[src/rtl/io_bridge.sv]
// Memory-mapped I/O bridge: address decode, registered LED strobe, switch sync/debounce, load mux.
// Optional error tracking is enabled by defining IO_BRIDGE_ERR_EN.
module io_bridge #(
  parameter logic [21:0] IO_BASE         = 22'h3FFFFF,
  parameter int unsigned DEBOUNCE_CYCLES = 100000,
  parameter int unsigned CNT_W           = 20
) (
  input  logic        cpu_clk,
  input  logic        rst_n,
  input  logic        mem_read,
  input  logic        mem_write,
  input  logic [31:0] addr,
  input  logic [31:0] wdata,
  input  logic [31:0] mem_rdata,
  input  logic [15:0] switch,
  output logic [31:0] rdata,
  output logic        ledcs,
  output logic [1:0]  ledaddr,
  output logic [15:0] ledwdata,
  output logic        io_err
);

  localparam logic [7:0]       OFF_LED_LO = 8'h60;
  localparam logic [7:0]       OFF_LED_HI = 8'h62;
  localparam logic [7:0]       OFF_SW     = 8'h70;
  localparam logic [7:0]       OFF_STAT   = 8'h74;
  localparam logic [CNT_W-1:0] CNT_MAX    = CNT_W'(DEBOUNCE_CYCLES - 1);

  logic             w_io_hit;
  logic [7:0]       w_off;
  logic             w_rd;
  logic             w_led_off;
  logic             w_led_wr;
  logic             w_stat_rd;
  logic             w_accept;
  logic             w_err;
  logic             w_unused_bits;

  logic             r_ledcs;
  logic [1:0]       r_ledaddr;
  logic [15:0]      r_ledwdata;
  logic [15:0]      r_sync1;
  logic [15:0]      r_sync2;
  logic [15:0]      r_deb;
  logic [CNT_W-1:0] r_cnt;
  logic             r_changed;

  // A simultaneous read and write is treated purely as a write.
  assign w_io_hit      = (addr[31:10] == IO_BASE);
  assign w_off         = addr[7:0];
  assign w_rd          = mem_read & ~mem_write;
  assign w_led_off     = (w_off == OFF_LED_LO) | (w_off == OFF_LED_HI);
  assign w_led_wr      = mem_write & w_io_hit & w_led_off;
  assign w_stat_rd     = w_rd & w_io_hit & (w_off == OFF_STAT);
  assign w_accept      = (r_sync2 != r_deb) && (r_cnt == CNT_MAX);
  assign w_unused_bits = ^{addr[9:8], wdata[31:16]};

  always_ff @(posedge cpu_clk or negedge rst_n) begin
    if (!rst_n) begin
      r_ledcs    <= 1'b0;
      r_ledaddr  <= 2'b00;
      r_ledwdata <= 16'h0000;
    end else begin
      r_ledcs <= w_led_wr;
      if (w_led_wr) begin
        r_ledaddr  <= addr[1:0];
        r_ledwdata <= wdata[15:0];
      end
    end
  end

  always_ff @(posedge cpu_clk or negedge rst_n) begin
    if (!rst_n) begin
      r_sync1 <= 16'h0000;
      r_sync2 <= 16'h0000;
    end else begin
      r_sync1 <= switch;
      r_sync2 <= r_sync1;
    end
  end

  // Whole-vector debounce: any return to the accepted value restarts the count.
  always_ff @(posedge cpu_clk or negedge rst_n) begin
    if (!rst_n) begin
      r_deb <= 16'h0000;
      r_cnt <= '0;
    end else if (r_sync2 == r_deb) begin
      r_cnt <= '0;
    end else if (w_accept) begin
      r_deb <= r_sync2;
      r_cnt <= '0;
    end else begin
      r_cnt <= r_cnt + 1'b1;
    end
  end

  always_ff @(posedge cpu_clk or negedge rst_n) begin
    if (!rst_n) begin
      r_changed <= 1'b0;
    end else if (w_accept) begin
      r_changed <= 1'b1;
    end else if (w_stat_rd) begin
      r_changed <= 1'b0;
    end
  end

`ifdef IO_BRIDGE_ERR_EN
  logic w_unmapped;
  logic w_err_evt;
  logic r_io_err;

  assign w_unmapped = ~(w_led_off | (w_off == OFF_SW) | (w_off == OFF_STAT));
  assign w_err_evt  = w_io_hit & (mem_read | mem_write) & (w_unmapped | (w_rd & w_led_off));

  always_ff @(posedge cpu_clk or negedge rst_n) begin
    if (!rst_n) begin
      r_io_err <= 1'b0;
    end else if (w_err_evt) begin
      r_io_err <= 1'b1;
    end
  end

  assign w_err = r_io_err;
`else
  assign w_err = 1'b0;
`endif

  always_comb begin
    rdata = 32'h0000_0000;
    if (w_rd) begin
      if (!w_io_hit) begin
        rdata = mem_rdata;
      end else if (w_off == OFF_SW) begin
        rdata = {16'h0000, r_deb};
      end else if (w_off == OFF_STAT) begin
        rdata = {30'h0, w_err, r_changed};
      end
    end
  end

  assign ledcs    = r_ledcs;
  assign ledaddr  = r_ledaddr;
  assign ledwdata = r_ledwdata;
  assign io_err   = w_err;

endmodule
[config.mk]
export PLATFORM = ihp-sg13g2
export DESIGN_NAME = io_bridge
export DESIGN_NICKNAME = d
export VERILOG_FILES = /design/src/rtl/io_bridge.sv
export SDC_FILE = /design/constraint.sdc
export NUM_CORES = 1
export LEC_CHECK = 0
export ABC_AREA = 1
export BUFFER_PORTS_ARGS = -buffer_cell sg13g2_buf_4
export CORE_ASPECT_RATIO = 1.2
export CORE_MARGIN = 20
export CORE_UTILIZATION = 49
export DETAILED_ROUTE_END_ITERATION = 8
export PLACE_DENSITY = 0.88
export SYNTH_ARGS = -nofsm -noshare
export SYNTH_HDL_FRONTEND = slang
export SYNTH_SLANG_ARGS = --single-unit
[constraint.sdc]
create_clock -name cpu_clk -period 2.3 [get_ports cpu_clk]
set_clock_uncertainty 0.15 [all_clocks]
set_input_delay 0.115 -clock cpu_clk [delete_from_list [all_inputs] [get_ports cpu_clk]]
set_output_delay 0.115 -clock cpu_clk [all_outputs]
set_load 0.01 [all_outputs]
[ihp-sg13g2_excerpts/config.mk]
# Some lines of ihp-sg13g2/config.mk
# The design's config.mk overrides what is set with ?=.
export DONT_USE_CELLS += \
sg13g2_lgcp_1 \
sg13g2_sighold \
sg13g2_slgcp_1 \
sg13g2_dfrbp_2
export MIN_ROUTING_LAYER    ?= Metal2
export MAX_ROUTING_LAYER    ?= Metal5
[ihp-sg13g2_excerpts/tech.lef]
# Some lines of ihp-sg13g2/lef/sg13g2_tech.lef
LAYER Metal1
  TYPE ROUTING ;
  DIRECTION HORIZONTAL ;
  PITCH 0.42 ;
  WIDTH 0.16 ;
END Metal1
LAYER Metal2
  TYPE ROUTING ;
  DIRECTION VERTICAL ;
  PITCH 0.48 ;
  WIDTH 0.20 ;
END Metal2
LAYER Metal3
  TYPE ROUTING ;
  DIRECTION HORIZONTAL ;
  PITCH 0.42 ;
  WIDTH 0.20 ;
END Metal3
LAYER Metal4
  TYPE ROUTING ;
  DIRECTION VERTICAL ;
  PITCH 0.48 ;
  WIDTH 0.20 ;
END Metal4
LAYER Metal5
  TYPE ROUTING ;
  DIRECTION HORIZONTAL ;
  PITCH 0.42 ;
  WIDTH 0.20 ;
END Metal5
# Some lines of ihp-sg13g2/lef/sg13g2_stdcell.lef
SITE CoreSite
  CLASS CORE ;
  SIZE 0.48 BY 3.78 ;
END CoreSite
[ihp-sg13g2_excerpts/setRC.tcl]
# Some lines of ihp-sg13g2/setRC.tcl
# Resistance in kohm and capacitance in pF, per um of wire. Final timing uses extracted values instead.
set_layer_rc -layer Metal2 -resistance 2.53519E-03 -capacitance 1.69121E-04
set_layer_rc -layer Metal3 -resistance 1.54329E-03 -capacitance 1.82832E-04
set_layer_rc -layer Metal4 -resistance 6.31424E-04 -capacitance 1.66454E-04
set_layer_rc -layer Metal5 -resistance 6.84051E-04 -capacitance 8.57431E-05
set_wire_rc -signal -resistance 2.07259E-03 -capacitance 1.73072E-04
set_wire_rc -clock -resistance 2.48603E-03 -capacitance 1.44812E-04
[ihp-sg13g2_excerpts/cells.lib]
/* Excerpt of the cell library that the flow read, with its values unchanged. Cells: for some kinds
   of gate, the type with the most total area after synthesis of the first run. Some cells of the
   worst setup path after synthesis of the first run are included. Some of that path's arcs have
   their delay table, with only the index points near the path's slews and loads. The other tables
   are samples, cut to their first index points. Everything else is left out. */
/* ihp-sg13g2/lib/sg13g2_stdcell_typ_1p20V_25C.lib */
library (sg13g2_stdcell_typ_1p20V_25C) {
  delay_model : table_lookup;
  capacitive_load_unit (1,pf);
  leakage_power_unit : "1pW";
  time_unit : "1ns";
  voltage_unit : "1V";
  input_threshold_pct_fall : 50;
  input_threshold_pct_rise : 50;
  nom_temperature : 25;
  nom_voltage : 1.2;
  output_threshold_pct_fall : 50;
  output_threshold_pct_rise : 50;
  slew_lower_threshold_pct_fall : 20;
  slew_lower_threshold_pct_rise : 20;
  slew_upper_threshold_pct_fall : 80;
  slew_upper_threshold_pct_rise : 80;
  operating_conditions (sg13g2_stdcell_typ_1p20V_25C) {
    process : 1;
    temperature : 25;
    voltage : 1.2;
  }
  lu_table_template (TIMING_DELAY_7x7ds1) {
    variable_1 : input_net_transition;
    variable_2 : total_output_net_capacitance;
  }
  power_lut_template (passive_POWER_7x1ds1) {
    variable_1 : input_transition_time;
  }
  cell (sg13g2_dfrbpq_1) {
    area : 48.9888;
    cell_leakage_power : 510.516;
    pin (Q) {
      direction : "output";
      function : "IQ";
      timing () {
        related_pin : "CLK";
        timing_sense : non_unate;
        timing_type : rising_edge;
        cell_rise (TIMING_DELAY_7x7ds1) {
          index_1 ("0.0186, 0.0966");
          index_2 ("0.001, 0.0234, 0.039");
          values ( \
            "0.156312, 0.221556, 0.264872", \
            "0.193883, 0.259702, 0.303134" \
          );
        }
      }
    }
    pin (CLK) {
      direction : "input";
      capacitance : 0.00276968;
      rise_capacitance : 0.00296935;
      fall_capacitance : 0.00253673;
      internal_power () {
        rise_power (passive_POWER_7x1ds1) {
          index_1 ("0.0186, 0.0966");
          values ( \
            "0.0110468, 0.0106605" \
          );
        }
      }
    }
    pin (D) {
      direction : "input";
      capacitance : 0.00141962;
      rise_capacitance : 0.00140953;
      fall_capacitance : 0.00142972;
    }
    pin (RESET_B) {
      direction : "input";
      capacitance : 0.00508666;
      rise_capacitance : 0.00509659;
      fall_capacitance : 0.00507838;
    }
    ff (IQ,IQN) {
      clear : "RESET_B'";
      clocked_on : "CLK";
      next_state : "D";
    }
  }
  cell (sg13g2_mux2_1) {
    area : 18.144;
    cell_leakage_power : 246.339;
    pin (X) {
      direction : "output";
      function : "(!S*A0)+(S*A1)";
    }
    pin (A0) {
      direction : "input";
      capacitance : 0.00278055;
      rise_capacitance : 0.00282301;
      fall_capacitance : 0.00273808;
    }
    pin (A1) {
      direction : "input";
      capacitance : 0.00288461;
      rise_capacitance : 0.0029269;
      fall_capacitance : 0.00284232;
    }
    pin (S) {
      direction : "input";
      capacitance : 0.00505031;
      rise_capacitance : 0.00509659;
      fall_capacitance : 0.00500403;
    }
  }
  cell (sg13g2_nand2b_2) {
    area : 14.5152;
    pin (Y) {
      direction : "output";
      function : "!(!A_N*B)";
      timing () {
        related_pin : "B";
        timing_sense : negative_unate;
        timing_type : combinational;
        cell_rise (TIMING_DELAY_7x7ds1) {
          index_1 ("0.0966, 0.174");
          index_2 ("0.001, 0.0468");
          values ( \
            "0.0386663, 0.129232", \
            "0.0476274, 0.162803" \
          );
        }
      }
    }
    pin (A_N) {
      direction : "input";
      capacitance : 0.00219968;
      rise_capacitance : 0.00223209;
      fall_capacitance : 0.00216728;
    }
    pin (B) {
      direction : "input";
      capacitance : 0.00561566;
      rise_capacitance : 0.00570838;
      fall_capacitance : 0.00552294;
    }
  }
  cell (sg13g2_nand3_1) {
    area : 9.072;
    pin (Y) {
      direction : "output";
      function : "!(A*B*C)";
      timing () {
        related_pin : "A";
        timing_sense : negative_unate;
        timing_type : combinational;
        cell_fall (TIMING_DELAY_7x7ds1) {
          index_1 ("0.0186, 0.0966, 0.174");
          index_2 ("0.001, 0.0234");
          values ( \
            "0.0439296, 0.180243", \
            "0.0694206, 0.217081", \
            "0.0856332, 0.252329" \
          );
        }
      }
    }
    pin (A) {
      direction : "input";
      capacitance : 0.00287977;
      rise_capacitance : 0.00291574;
      fall_capacitance : 0.0028438;
    }
    pin (B) {
      direction : "input";
      capacitance : 0.00300949;
      rise_capacitance : 0.00311491;
      fall_capacitance : 0.00290407;
    }
    pin (C) {
      direction : "input";
      capacitance : 0.00297917;
      rise_capacitance : 0.00310025;
      fall_capacitance : 0.00285809;
    }
  }
  cell (sg13g2_nand4_1) {
    area : 10.8864;
    pin (Y) {
      direction : "output";
      function : "!(A*B*C*D)";
      timing () {
        related_pin : "A";
        timing_sense : negative_unate;
        timing_type : combinational;
        cell_fall (TIMING_DELAY_7x7ds1) {
          index_1 ("0.0186, 0.0966, 0.174, 0.3294");
          index_2 ("0.001, 0.0234, 0.039");
          values ( \
            "0.0571422, 0.23621, 0.358715", \
            "0.0832838, 0.269501, 0.392465", \
            "0.101703, 0.302745, 0.426483", \
            "0.128065, 0.362824, 0.492718" \
          );
        }
      }
    }
    pin (A) {
      direction : "input";
      capacitance : 0.00287103;
      rise_capacitance : 0.00290247;
      fall_capacitance : 0.00283958;
    }
    pin (B) {
      direction : "input";
      capacitance : 0.00301034;
      rise_capacitance : 0.00310698;
      fall_capacitance : 0.00291369;
    }
    pin (C) {
      direction : "input";
      capacitance : 0.00302907;
      rise_capacitance : 0.00313842;
      fall_capacitance : 0.00291972;
    }
    pin (D) {
      direction : "input";
      capacitance : 0.00299934;
      rise_capacitance : 0.00312127;
      fall_capacitance : 0.00287742;
    }
  }
  cell (sg13g2_nor2_1) {
    area : 7.2576;
    cell_leakage_power : 82.9235;
    pin (Y) {
      direction : "output";
      function : "!(A+B)";
    }
    pin (A) {
      direction : "input";
      capacitance : 0.00304068;
      rise_capacitance : 0.00301218;
      fall_capacitance : 0.00306918;
    }
    pin (B) {
      direction : "input";
      capacitance : 0.00291906;
      rise_capacitance : 0.00299277;
      fall_capacitance : 0.00284534;
    }
  }
  cell (sg13g2_nor3_2) {
    area : 16.3296;
    pin (Y) {
      direction : "output";
      function : "!(A+B+C)";
      timing () {
        related_pin : "C";
        timing_sense : negative_unate;
        timing_type : combinational;
        cell_rise (TIMING_DELAY_7x7ds1) {
          index_1 ("0.0966, 0.174, 0.3294");
          index_2 ("0.001, 0.0468, 0.078");
          values ( \
            "0.0695274, 0.282839, 0.420789", \
            "0.0837911, 0.313448, 0.451341", \
            "0.103388, 0.372808, 0.514885" \
          );
        }
      }
    }
    pin (A) {
      direction : "input";
      capacitance : 0.00575969;
      rise_capacitance : 0.00569391;
      fall_capacitance : 0.00582547;
    }
    pin (B) {
      direction : "input";
      capacitance : 0.0057518;
      rise_capacitance : 0.00575015;
      fall_capacitance : 0.00575344;
    }
    pin (C) {
      direction : "input";
      capacitance : 0.00557185;
      rise_capacitance : 0.00574315;
      fall_capacitance : 0.00540054;
    }
  }
}
# Cells and area after synthesis of the first run, for the excerpt's cell types
[synth_cells_by_type] lib_cell="dfrbpq_1" n=88 area_um2=4311.0
[synth_cells_by_type] lib_cell="mux2_1" n=28 area_um2=508.0
[synth_cells_by_type] lib_cell="nor2_1" n=41 area_um2=297.6
[synth_cells_by_type] lib_cell="nand4_1" n=15 area_um2=163.3
[synth_cells_by_type] lib_cell="nor3_2" n=3 area_um2=49.0
[synth_cells_by_type] lib_cell="nand3_1" n=4 area_um2=36.3
[synth_cells_by_type] lib_cell="nand2b_2" n=1 area_um2=14.5
[synth_cells_by_type] lib_cell="types not in the excerpt (19)" n=159 area_um2=1456.2
[synth_cells_by_type] lib_cell="total" n=339 area_um2=6835.9

# Cell delays on the worst setup path before layout of the first run
# Ideal clock, no wire load.
[synth_launch] path_type="register to register" launch_clk_at_ns=0.0000
[synth_arcs] lib_cell="dfrbpq_1" pins="CLK to Q" edges="rise to rise" in_slew_ns=0.0000 fanout=4 load_cap_pF=0.0119 arc_delay_ns=0.1789 out_arrival_ns=0.1789
[synth_arcs] lib_cell="nand3_1" pins="A to Y" edges="rise to fall" in_slew_ns=0.0589 fanout=3 load_cap_pF=0.0111 arc_delay_ns=0.1210 out_arrival_ns=0.2999
[synth_arcs] lib_cell="nor3_2" pins="C to Y" edges="fall to rise" in_slew_ns=0.1181 fanout=5 load_cap_pF=0.0142 arc_delay_ns=0.1360 out_arrival_ns=0.4359
[synth_arcs] lib_cell="nand4_1" pins="A to Y" edges="rise to fall" in_slew_ns=0.1356 fanout=3 load_cap_pF=0.0111 arc_delay_ns=0.1796 out_arrival_ns=0.6155
[synth_arcs] lib_cell="nor3_2" pins="C to Y" edges="fall to rise" in_slew_ns=0.1680 fanout=4 load_cap_pF=0.0118 arc_delay_ns=0.1365 out_arrival_ns=0.7520
[synth_arcs] lib_cell="nand4_1" pins="A to Y" edges="rise to fall" in_slew_ns=0.1289 fanout=5 load_cap_pF=0.0164 arc_delay_ns=0.2230 out_arrival_ns=0.9750
[synth_arcs] lib_cell="nor3_2" pins="C to Y" edges="fall to rise" in_slew_ns=0.2191 fanout=4 load_cap_pF=0.0118 arc_delay_ns=0.1462 out_arrival_ns=1.1213
[synth_arcs] lib_cell="nand3_1" pins="A to Y" edges="rise to fall" in_slew_ns=0.1359 fanout=2 load_cap_pF=0.0078 arc_delay_ns=0.1251 out_arrival_ns=1.2464
[synth_arcs] lib_cell="nand2b_2" pins="B to Y" edges="fall to rise" in_slew_ns=0.1047 fanout=1 load_cap_pF=0.0027 arc_delay_ns=0.0431 out_arrival_ns=1.2895
[synth_arcs] lib_cell="nor2b_2" pins="B_N to Y" edges="rise to rise" in_slew_ns=0.0330 fanout=1 load_cap_pF=0.0014 arc_delay_ns=0.0868 out_arrival_ns=1.3763
[synth_path_end] arrival_ns=1.3763 t_required_ns=2.0310 slack_ns=0.6547

==> impl_results.rst, run 1 <==
.. list-table::
   :header-rows: 1

   * - Metric
     - Value
   * - Outcome
     - finished, violations left
   * - Violated checks
     - fanout limit
   * - NetSw
     - around 490 uW
   * - Number of buffers on the longest clock path
     - 2
   * - Number of antenna repair diodes
     - 0
   * - Crit path largest cell delay
     - 0.29 ns
   * - Hold violation count in the final report
     - 0
   * - Area fraction of the dominant cell type after synthesis
     - 63.06%
   * - Critical path type
     - reg -> reg
   * - Ratio of final minimum period to clock period
     - 84.66%
   * - Cell taking the most area after synthesis
     - dfrbpq_1
   * - Sequential share of the synthesized area
     - 63.06%
   * - Pin count of the biggest net entering global routing
     - 17
   * - Initial standard-cell utilization of the core
     - 50.97%
   * - Clock root cell
     - buf_4
   * - Setup crit start kind
     - register
   * - Synth warnings
     - 1
   * - Num Clock Sinks
     - 88
   * - First-pass GRT wire length
     - about 24000 um
   * - Cell variety after synth
     - 26
   * - Clock insertion delay at the later pin of the skew report
     - 0.33 ns
   * - PD cells
     - 325.3 nW/um^2
   * - Placement Rows
     - 33
   * - Proportion of layout cells with a drive suffix above 1
     - 30.16%
   * - Height of the die
     - 169.4 um
   * - Primary FF master, synth
     - dfrbpq_1
   * - Quantity of hold-fixing buffers added after cts
     - 36
   * - P_int
     - 2.808 mW
   * - Std-Cell Core Area
     - 13410 um^2
   * - Overall routing resource usage
     - between 8 and 9%
   * - Clock network fraction of design power
     - 27.7%
   * - Sequential Power Share
     - around two thirds
   * - Simple-gate portion of the synthesized area
     - between 10% and 20%
   * - Dominant combinational cell family by area after synthesis
     - simple AND/OR/NAND/NOR gates
   * - Average detailed-routed wire length per instance
     - 28.41 um
   * - Share of synthesized area spent on multiplexers
     - 7.432%
   * - Compound-Gate Fraction of Synth Area
     - 4.660%
   * - Die Footprint
     - 25040 um^2
   * - Final core occ
     - about three quarters
   * - Final estimated routing congestion in global placement
     - 0.6209
   * - Total length of routed wires
     - 16110 um
   * - Cell area after synthesis
     - 6837 um^2
   * - Violation count after the first detailed-route iteration
     - 170
   * - Grt total ovfl
     - 0
   * - Final nets
     - 677
   * - Area Growth Syn to Fin
     - 48.43%
   * - Count of TritonRoute iterations in the first routing pass
     - 6
   * - Unrepaired setup endpoints after global routing
     - false
   * - Crit-path max FO
     - 5
   * - Synthesized instance count
     - 339
   * - Ordered cell list for the critical path
     - nand3_1, nor3_2, nand4_1, nor3_2, nand4_1, nor3_2, nand3_1, nand2b_2, nor2b_2
   * - Switching share of total power
     - 14.91%
   * - Clock tree from TritonCTS
     - done
   * - Number of antenna violations at the first check in global routing
     - 0
   * - Well-tap cell count
     - 0
   * - HPWL after detailed placement
     - 12730 um
   * - Number of ports placed on the die boundary
     - 168
   * - Tightest slew margin relative to the limit
     - 88.75%
   * - Maximum resistive drop on vdd
     - 5485 uV
   * - Vias in the first global route
     - 3264
   * - Xor-xnor portion of the synthesized cell area
     - 2.336%
   * - Required time of the worst setup path
     - 2.36 ns
   * - Worst Path Arrival
     - 2.01 ns
   * - Pins over their fanout limit
     - 1
   * - Final TNS setup
     - 0 ns
   * - Count of maximum capacitance violations
     - 0
   * - Total clock buffers created by CTS
     - 17
   * - Library cell appearing most often on the critical path
     - nor3_2
   * - Final count of negative-setup-slack endpoints
     - 0
   * - Critical Path Sink Type
     - register
   * - Drc violations
     - 0
   * - Final critical path time including I/O delays and setup
     - approximately 2 ns
   * - Syn avg cell area
     - 20.17 um^2
   * - Horiz. Die Dim
     - 147.8 um
   * - Antenna Violating Nets Remaining
     - 0
   * - Fmax achieved
     - between 500 and 600 MHz
   * - Leakage power figure
     - 303.4 nW
   * - Slew at the pin with the worst max-slew slack
     - 0.2821 ns
   * - Per-cell via count in the routed design
     - 5.700
   * - Number of register bits inferred by synthesis
     - 88
   * - Clock H-tree levels
     - 4
   * - Final Slew Violations
     - 0
   * - Commonest cells in the netlist
     - 88 x dfrbpq_1, 41 x nor2_1, 29 x inv_1, 28 x mux2_1, 22 x nand2_1
   * - Synthesized Nets
     - 455
   * - Port-buffer cells
     - 148
   * - Kind of path behind the tightest hold check
     - reg -> reg
   * - # Post-CTS Setup Buffers
     - 0
   * - Clock-pin slew on the worst setup and hold paths
     - 0.03 ns
   * - Combinational power share
     - 7.6%
   * - Most common cell in the synthesized netlist
     - dfrbpq_1
   * - Post-CTS Resized
     - 0
   * - Top cells by area, synth
     - dfrbpq_1 63%, mux2_1 7.4%, nor2_1 4.4%, a22oi_1 3.3%, and3_1 3.0%
   * - Routed vias
     - 3232
   * - Slowest library cell on the worst path
     - nand4_1
worst max-delay path, delay by kind of cell (launching register included):
family	cells	cell delay [ns]
and+or+nand+nor	9	1.47
DFF	1	0.21
power by group through the flow:
stage          combinational, mW  clock (mW)  sequential [mW]
4_1_cts                    0.247       0.924             2.14
2_1_floorplan             0.0561           0             2.15
3_5_place_dp               0.208           0             2.16
5_1_grt                    0.265       0.984             2.14
3_3_place_gp               0.201           0             2.15
6_report                   0.250       0.915             2.14
layout make-up:
cell class,instances,area (um^2)
clock buffer,17,391.9
timing repair buffer,215,2963
inverter,29,157.9
clock inverter,8,43.55
fill,528,3264
multi-input combinational,209,2273
sequential,88,4311
tie,1,7.258
sequential cells by signal (all words and copies together), names as in the netlist:
| signal | cells |
|---|---|
| r_cnt | 20 |
| r_changed | 1 |
| ledwdata | 16 |
| r_sync1 | 16 |
| r_deb | 16 |
| ledaddr | 2 |
| ledcs | 1 |
| r_sync2 | 16 |
layout by cell type, fill, tap and decap left out, types with 4 or more instances in the layout:
master and instances:
buf_8 16, nor2b_1 5, dfrbpq_1 88, nand2_1 22, o21ai_1 9, nand3_1 4, a22oi_1 21, nor2_1 41
nor3_1 17, buf_1 30, mux2_1 28, xor2_1 5, xnor2_1 6, inv_1 37, buf_4 149, nand4_1 15
and3_1 16, dlygate4sd3_1 36, nor4_1 6
worst paths after layout:
kind / depth (start not counted) / slack (ns) / to / from
worst max-delay path: 9 / 0.35 / r_cnt[19]$_DFF_PN0_ / r_cnt[0]$_DFF_PN0_
worst min-delay path: 0 / 0.04 / r_sync2[11]$_DFF_PN0_ / r_sync1[11]$_DFF_PN0_
worst max register to register: 9 / 0.35 / r_cnt[19]$_DFF_PN0_ / r_cnt[0]$_DFF_PN0_
worst min register to register: 0 / 0.04 / r_sync2[11]$_DFF_PN0_ / r_sync1[11]$_DFF_PN0_
max in group asynchronous: 5 / 1.09 / r_deb[3]$_DFFE_PN0P_ / rst_n
min in group asynchronous: 2 / 0.22 / r_sync1[15]$_DFF_PN0_ / rst_n
routing by layer:
| metal | wire, um | track usage, % |
|---|---|---|
| Metal5 | 0 | 0 |
| Metal4 | 352 | 0 |
| Metal3 | 6929 | 12.76 |
| Metal2 | 8826 | 23.99 |
logic make-up after synthesis:
| group | count (synthesis) |
|---|---|
| flip-flops | 88 |
| other | 1 |
| AO/OA/AOI/OAI | 31 |
| buffers and inverters | 41 |
| multiplexers | 28 |
| XOR/XNOR | 11 |
| AND/OR/NAND/NOR | 139 |
per-stage QoR:
step	instances	hold slack, ns	setup slack, ns	total power, mW	area, um^2
final	567	0.03986	0.3527	3.301	10150
after global routing	567	0.04251	0.1692	3.388	10150
after CTS	567	0.03555	0.3595	3.308	10150
after detailed placement	506	0.03422	0.3849	2.365	9125
after global placement	506	0.03465	0.4906	2.353	9125
after floorplan	339	-0.002770	0.6547	2.206	6837
Power figures use the tool's default switching activity.
==> run 2, diff against run 1 <==
ABC_AREA = 0   (was 1)
CORE_UTILIZATION = 44   (was 49)
PLACE_DENSITY = 0.83   (was 0.88)
clock period = 1.65 ns   (was 2.3 ns; I/O delays follow)
==> impl_results.rst, run 2 <==
.. list-table::
   :header-rows: 1

   * - Metric
     - Value
   * - Count of maximum capacitance violations
     - 0 (unchanged)
   * - Required time of the worst setup path
     - 1.42 ns (was 2.36 ns)
   * - Clock H-tree levels
     - 4 (unchanged)
   * - Drc violations
     - 0 (unchanged)
   * - Leakage power figure
     - 396.2 nW (was 303.4 nW)
   * - Unrepaired setup endpoints after global routing
     - false (unchanged)
   * - Synthesized instance count
     - 317 (was 339)
   * - Antenna Violating Nets Remaining
     - 0 (unchanged)
   * - HPWL after detailed placement
     - 11590 um (was 12730 um)
   * - Final TNS setup
     - 0 ns (unchanged)
   * - Tightest slew margin relative to the limit
     - 89.59% (was 88.75%)
   * - Cell variety after synth
     - 26 (unchanged)
   * - Num Clock Sinks
     - 88 (unchanged)
   * - Synth warnings
     - 1 (unchanged)
   * - Port-buffer cells
     - 148 (unchanged)
   * - Slew at the pin with the worst max-slew slack
     - 0.2611 ns (was 0.2821 ns)
   * - Number of register bits inferred by synthesis
     - 88 (unchanged)
   * - Routed vias
     - 2892 (was 3232)
   * - Combinational power share
     - 7.3% (was 7.6%)
   * - PD cells
     - 448.7 nW/um^2 (was 325.3 nW/um^2)
   * - Maximum resistive drop on vdd
     - 3878 uV (was 5485 uV)
   * - Hold Worst Slack
     - 0.04351 ns (was 0.03986 ns)
   * - Final core occ
     - 67.92% (was 75.66%)
   * - Pin count of the biggest net entering global routing
     - 17 (unchanged)
   * - P_int
     - 3.916 mW (was 2.808 mW)
   * - Switching share of total power
     - 14.25% (was 14.91%)
   * - Average detailed-routed wire length per instance
     - 26.02 um (was 28.41 um)
   * - Synthesized Nets
     - 433 (was 455)
   * - Std-Cell Core Area
     - 14990 um^2 (was 13410 um^2)
   * - Critical path type
     - in -> out (was reg -> reg)
   * - Most used cells in the layout excluding fill and tap cells
     - 149 x buf_4, 88 x dfrbpq_1, 38 x dlygate4sd3_1 (was 149 x buf_4, 88 x dfrbpq_1, 41 x nor2_1)
   * - Clock root cell
     - buf_4 (unchanged)
   * - Outcome
     - finished, violations left (unchanged)
   * - Vias in the first global route
     - 3142 (was 3264)
   * - Total length of routed Metal3 wires
     - 6556 um (was 6929 um)
   * - Clock insertion delay at the later pin of the skew report
     - 0.33 ns (about the same)
   * - Well-tap cell count
     - 0 (unchanged)
   * - Initial standard-cell utilization of the core
     - 45.65% (was 50.97%)
   * - First-pass GRT wire length
     - 21900 um (was 24030 um)
   * - Commonest cells in the netlist
     - 88 x dfrbpq_1, 33 x mux2_1, 25 x nand2_1, 21 x and2_1, 21 x nor2_1 (was 88 x dfrbpq_1, 41 x nor2_1, 29 x inv_1, 28 x mux2_1, 22 x nand2_1)
   * - Sequential share of the synthesized area
     - 63.01% (was 63.06%)
   * - Cell taking the most area after synthesis
     - dfrbpq_1 (unchanged)
   * - Placement Rows
     - 35 (was 33)
   * - Setup crit start kind
     - input pin (was register)
   * - Clock network fraction of design power
     - 27.2% (was 27.7%)
   * - Hold violation count in the final report
     - 0 (unchanged)
   * - Top cells by area, synth
     - dfrbpq_1 63%, mux2_1 8.8%, xnor2_1 4.2%, xor2_1 3.2%, and2_1 2.8% (was dfrbpq_1 63%, mux2_1 7.4%, nor2_1 4.4%, a22oi_1 3.3%, and3_1 3.0%)
   * - Horiz. Die Dim
     - 153.8 um (was 147.8 um)
   * - Number of antenna violations at the first check in global routing
     - 0 (unchanged)
   * - Area Growth Syn to Fin
     - 48.77% (was 48.43%)
   * - Die Footprint
     - 27170 um^2 (was 25040 um^2)
   * - Violation count after the first detailed-route iteration
     - 98 (was 170)
   * - Count of TritonRoute iterations in the first routing pass
     - 4 (was 6)
   * - Register with the most flip-flops
     - r_cnt (unchanged)
   * - Final Slew Violations
     - 0 (unchanged)
   * - NetSw
     - 650.9 uW (was 492.2 uW)
   * - Clock tree from TritonCTS
     - done (unchanged)
   * - Flip-flop count of the largest register after layout
     - 20 (unchanged)
   * - Height of the die
     - 176.6 um (was 169.4 um)
   * - Syn avg cell area
     - 21.58 um^2 (was 20.17 um^2)
   * - Final nets
     - 661 (was 677)
   * - Pins over their fanout limit
     - 1 (unchanged)
   * - Final estimated routing congestion in global placement
     - 0.6085 (was 0.6209)
   * - Number of buffers on the longest clock path
     - 2 (unchanged)
   * - Ratio of final minimum period to clock period
     - 94.47%
   * - Primary FF master, synth
     - dfrbpq_1 (unchanged)
   * - Cell area after synthesis
     - 6842 um^2 (was 6837 um^2)
   * - Most common library cell in the layout ignoring fill and taps
     - buf_4 (unchanged)
   * - Fmax achieved
     - 641.6 MHz
   * - Sequential Power Share
     - 65.5% (was 64.7%)
   * - Kind of path behind the tightest hold check
     - reg -> reg (unchanged)
   * - Post-CTS Resized
     - 0 (unchanged)
   * - Critical Path Sink Type
     - output pin (was register)
   * - DRT Metal2 WL
     - 7536 um (was 8826 um)
   * - Clock-pin slew on the worst setup and hold paths
     - 0.03 ns (about the same)
   * - Worst Path Arrival
     - 1.33 ns (was 2.01 ns)
   * - Grt total ovfl
     - 0 (unchanged)
   * - Total length of routed wires
     - 14340 um (was 16110 um)
   * - Area fraction of the dominant cell type after synthesis
     - 63.01% (was 63.06%)
   * - Crit-path max FO
     - 8 (was 5)
   * - Violated checks
     - fanout limit (unchanged)
   * - Overall routing resource usage
     - 7.286% (was 8.836%)
   * - Number of antenna repair diodes
     - 0 (unchanged)
   * - Number of ports placed on the die boundary
     - 168 (unchanged)
   * - Filler cell count in the final layout
     - 666 (was 528)
   * - Most common cell in the synthesized netlist
     - dfrbpq_1 (unchanged)
   * - Metal4 WL
     - 242 um (was 352 um)
   * - Per-cell via count in the routed design
     - 5.249 (was 5.700)
   * - Final critical path time including I/O delays and setup
     - approximately 1.6 ns
   * - Proportion of layout cells with a drive suffix above 1
     - 30.85% (was 30.16%)
   * - Final count of negative-setup-slack endpoints
     - 0 (unchanged)
   * - Total clock buffers created by CTS
     - 17 (unchanged)
run 2: cell types whose count changed after synthesis, moves of 13 or more:
cell and delta:
xnor2_1 +14, and3_1 -14, nor2_1 -20, and2_1 +18, nor3_1 -13, a22oi_1 -21
run 2: kinds of logic (layout without fill, tap and decap cells):
| group | count (synthesis) | in the layout | synth area share [%] |
|---|---|---|---|
| multiplexers | 33 | 33 | 8.751 |
| buffers and inverters | 29 | 263 | 3.156 |
| other | 1 | 1 | 0.1061 |
| XOR/XNOR | 35 | 35 | 7.425 |
| flip-flops | 88 | 88 | 63.01 |
| AO/OA/AOI/OAI | 19 | 19 | 2.519 |
| AND/OR/NAND/NOR | 112 | 112 | 15.04 |
run 2: metrics by stage:
stage	worst slack, ns	instances	area (um^2)	power, mW
floorplan	0.2270	317	6842	3.079
global placement	0.1071	486	9108	3.285
detailed placement	0.08784	486	9108	3.298
global route	0.006430	551	10180	4.705
finish	0.09130	551	10180	4.567
CTS	0.08251	549	10160	4.607
run 2: area by class of cell:
type / instances / area [um^2] / area share (%)
tie: 1 / 7.258 / 0.07130
timing repair buffer: 219 / 3014 / 29.61
clock buffer: 17 / 391.9 / 3.850
clock inverter: 8 / 43.55 / 0.4278
multi-input combinational: 199 / 2308 / 22.67
sequential: 88 / 4311 / 42.35
inverter: 19 / 103.4 / 1.016
run 2: per-layer routing:
layer   track usage [%]  share of wire, %  up-vias
Metal1                -                 -     1605
Metal2            18.37                53     1244
Metal3            11.59                46       43
Metal4                0               1.7        0
Metal5                0                 0        -
run 2: what timing repair did:
action,CTS,global route
endpoints found under the hold margin,37,0
setup buffers,0,2
setup endpoints to repair,0,5
hold buffers,38,0
run 2: worst max-delay path, cell delays in order:
cell and delay [ns]:
dlygate4sd3_1 0.37, buf_4 0.09, inv_1 0.06, and4_1 0.17
nand2_1 0.11, buf_1 0.17, o21ai_1 0.14, buf_4 0.13
run 2: path summary, 6_finish.rpt:
check,cells past startpoint,end,startpoint,slack [ns]
worst max-delay path,8,rdata[7],addr[2],0.09
worst min-delay path,0,r_sync2[10]$_DFF_PN0_,r_sync1[10]$_DFF_PN0_,0.04
worst max register to register,6,r_deb[8]$_DFFE_PN0P_,r_deb[0]$_DFFE_PN0P_,0.12
worst min register to register,0,r_sync2[10]$_DFF_PN0_,r_sync1[10]$_DFF_PN0_,0.04
max in group asynchronous,4,r_deb[12]$_DFFE_PN0P_,rst_n,0.67
min in group asynchronous,2,r_cnt[7]$_DFF_PN0_,rst_n,0.17
run 2: power groups by stage:
stage | registers, mW | logic [mW] | clock network [mW]
after floorplan | 3.01 | 0.0718 | 0
after global placement | 3.02 | 0.270 | 0
after detailed placement | 3.02 | 0.278 | 0
after CTS | 2.99 | 0.334 | 1.28
after global routing | 3.00 | 0.361 | 1.35
final | 2.99 | 0.332 | 1.24
==> run 3, diff against run 2 <==
CTS_CLUSTER_DIAMETER = 200   (was unset)
PLACE_DENSITY = 0.77   (was 0.83)
==> impl_results.rst, run 3 (same netlist as run 2, synthesis figures left out) <==
.. list-table::
   :header-rows: 1

   * - Metric
     - Value
   * - Outcome
     - finished, violations left (unchanged)
   * - Violated checks
     - fanout limit (unchanged)
   * - Count of buffer and inverter cells on the critical path
     - 5 (unchanged)
   * - Number of ports placed on the die boundary
     - 168 (unchanged)
   * - Kind of cell adding the most delay to the critical path
     - buffers and inverters (unchanged)
   * - Slew at the pin with the worst max-slew slack
     - 0.3236 ns (was 0.2611 ns)
   * - Count of TritonRoute iterations in the first routing pass
     - 4 (unchanged)
   * - Flip-flop count of the largest register after layout
     - 20 (unchanged)
   * - PD cells
     - 446.2 nW/um^2 (was 448.7 nW/um^2)
   * - Height of the die
     - 176.6 um (unchanged)
   * - Final estimated routing congestion in global placement
     - 0.6121 (was 0.6085)
   * - Most common library cell in the layout ignoring fill and taps
     - buf_4 (unchanged)
   * - Kind of path behind the tightest hold check
     - reg -> reg (unchanged)
   * - Placement Rows
     - 35 (unchanged)
   * - Slowest library cell on the worst path
     - dlygate4sd3_1 (unchanged)
   * - Per-cell via count in the routed design
     - 5.192 (was 5.249)
   * - Pin count of the biggest net entering global routing
     - 17 (unchanged)
   * - Pins over their fanout limit
     - 1 (unchanged)
   * - Area Growth Syn to Fin
     - 49.99% (was 48.77%)
   * - Final nets
     - 666 (was 661)
   * - Crit path largest cell delay
     - 0.38 ns (was 0.37 ns)
   * - Antenna Violating Nets Remaining
     - 0 (unchanged)
   * - Unrepaired setup endpoints after global routing
     - false (unchanged)
   * - Final worst setup slack
     - 0.1219 ns (was 0.09130 ns)
   * - Setup crit start
     - addr[2] (unchanged)
   * - Origin of the critical flop-to-flop path
     - r_cnt[0]$_DFF_PN0_ (was r_deb[0]$_DFFE_PN0P_)
   * - Maximum resistive drop on vdd
     - 4336 uV (was 3878 uV)
   * - Number of antenna violations at the first check in global routing
     - 0 (unchanged)
   * - Crit-path max FO
     - 8 (unchanged)
   * - Worst Path Arrival
     - 1.30 ns (was 1.33 ns)
   * - HPWL after detailed placement
     - 11340 um (was 11590 um)
   * - Port-buffer cells
     - 148 (unchanged)
   * - Final Slew Violations
     - 0 (unchanged)
   * - Library cell appearing most often on the critical path
     - buf_4 (unchanged)
   * - Clock root cell
     - buf_4 (unchanged)
   * - Horiz. Die Dim
     - 153.8 um (unchanged)
   * - Total length of routed wires
     - 13980 um (was 14340 um)
   * - Routed vias
     - 2887 (was 2892)
   * - Worst min-delay path startpoint
     - r_sync1[0]$_DFF_PN0_ (was r_sync1[10]$_DFF_PN0_)
   * - Ratio of final minimum period to clock period
     - 92.61% (was 94.47%)
   * - Critical path type
     - in -> out (unchanged)
   * - Register with the most flip-flops
     - r_cnt (unchanged)
   * - Final critical path time including I/O delays and setup
     - 1.528 ns (was 1.559 ns)
   * - Tightest slew margin relative to the limit
     - 87.10% (was 89.59%)
   * - Total clock buffers created by CTS
     - 17 (unchanged)
   * - Filler cell count in the final layout
     - 661 (was 666)
   * - Setup crit start kind
     - input pin (unchanged)
   * - Most used cells in the layout excluding fill and tap cells
     - 150 x buf_4, 88 x dfrbpq_1, 42 x dlygate4sd3_1 (was 149 x buf_4, 88 x dfrbpq_1, 38 x dlygate4sd3_1)
   * - Clock-pin slew on the worst setup and hold paths
     - 0.03 ns (about the same)
   * - Dpl ws
     - 0.08274 ns (was 0.08784 ns)
   * - Initial standard-cell utilization of the core
     - 45.65% (unchanged)
   * - Proportion of layout cells with a drive suffix above 1
     - 31.12% (was 30.85%)
   * - Average detailed-routed wire length per instance
     - 25.15 um (was 26.02 um)
   * - Vias in the first global route
     - 3057 (was 3142)
   * - Die Footprint
     - 27170 um^2 (unchanged)
   * - Critical Path Sink Type
     - output pin (unchanged)
   * - Number of antenna repair diodes
     - 0 (unchanged)
   * - Ordered cell list for the critical path
     - dlygate4sd3_1, buf_4, inv_1, and4_1, nand2_1, buf_1, o21ai_1, buf_4 (unchanged)
   * - Clock tree from TritonCTS
     - done (unchanged)
   * - Drc violations
     - 0 (unchanged)
   * - Grt total ovfl
     - 0 (unchanged)
   * - Overall routing resource usage
     - 7.140% (was 7.286%)
   * - Leakage power figure
     - 393.5 nW (was 396.2 nW)
   * - Hold violation count in the final report
     - 0 (unchanged)
   * - Num Clock Sinks
     - 88 (unchanged)
   * - Std-Cell Core Area
     - 14990 um^2 (unchanged)
   * - Fmax achieved
     - 654.4 MHz (was 641.6 MHz)
   * - Violation count after the first detailed-route iteration
     - 105 (was 98)
   * - First-pass GRT wire length
     - 21500 um (was 21900 um)
   * - Clock insertion delay at the later pin of the skew report
     - 0.33 ns (about the same)
   * - Clock H-tree levels
     - 4 (unchanged)
   * - Well-tap cell count
     - 0 (unchanged)
   * - Final TNS setup
     - 0 ns (unchanged)
   * - Count of maximum capacitance violations
     - 0 (unchanged)
   * - Final count of negative-setup-slack endpoints
     - 0 (unchanged)
   * - Required time of the worst setup path
     - 1.42 ns (about the same)
   * - Number of buffers on the longest clock path
     - 2 (unchanged)
[run 3: final timing paths]
check,cells after the start,endpoint,slack (ns)
min,0,r_sync2[0]$_DFF_PN0_,0.04
min reg2reg,0,r_sync2[0]$_DFF_PN0_,0.04
max,8,rdata[1],0.12
min in group asynchronous,3,r_sync1[7]$_DFF_PN0_,0.35
max in group asynchronous,4,ledwdata[4]$_DFFE_PN0P_,0.69
max reg2reg,6,r_deb[12]$_DFFE_PN0P_,0.16
[run 3: metrics by stage]
step                hold WS (ns)  cells  power, mW  util, %  area (um^2)
floorplan               -0.03527    317      3.079        -         6842
global placement         0.02465    489      3.285    60.96         9136
detailed placement       0.02438    489      3.295    60.96         9136
CTS                      0.04120    556      4.612    68.44        10260
global route             0.03437    556      4.720    68.47        10260
finish                   0.04360    556      4.579    68.47        10260
[run 3: area by class of cell]
class	count	area, um^2	area share, %
clock buffers	17	391.9	3.819
flip-flops and latches	88	4311	42.01
inverters	19	103.4	1.008
tie cells	1	7.258	0.07072
repair buffers	224	3095	30.16
multi-input cells	199	2310	22.51
clock inverters	8	43.55	0.4243
[run 3: repair_timing]
action	4_1_cts	5_1_grt
resized for setup	0	3
setup buffers	0	0
endpoints found under the hold margin	48	0
hold buffers	42	0
setup endpoints to repair	0	15
[run 3: worst reg2reg max path, stage delays in order (launching register included)]
cell and delay (ns):
dfrbpq_1 0.25, and4_2 0.23, and3_1 0.14, nand4_1 0.13, or2_1 0.17, buf_2 0.14
mux2_1 0.16
[run 3: power breakdown]
part / switching (mW) / internal (mW) / total (mW)
Combinational: 0.108 / 0.226 / 0.334
Sequential: 0.0431 / 2.95 / 2.99
Clock: 0.510 / 0.745 / 1.26
[run 3: metal layers]
| layer | routed length (um) | global-route usage (%) |
|---|---|---|
| Metal2 | 7326 | 17.58 |
| Metal3 | 6569 | 11.62 |
| Metal4 | 86 | 0.08475 |
| Metal5 | 0 | 0 |
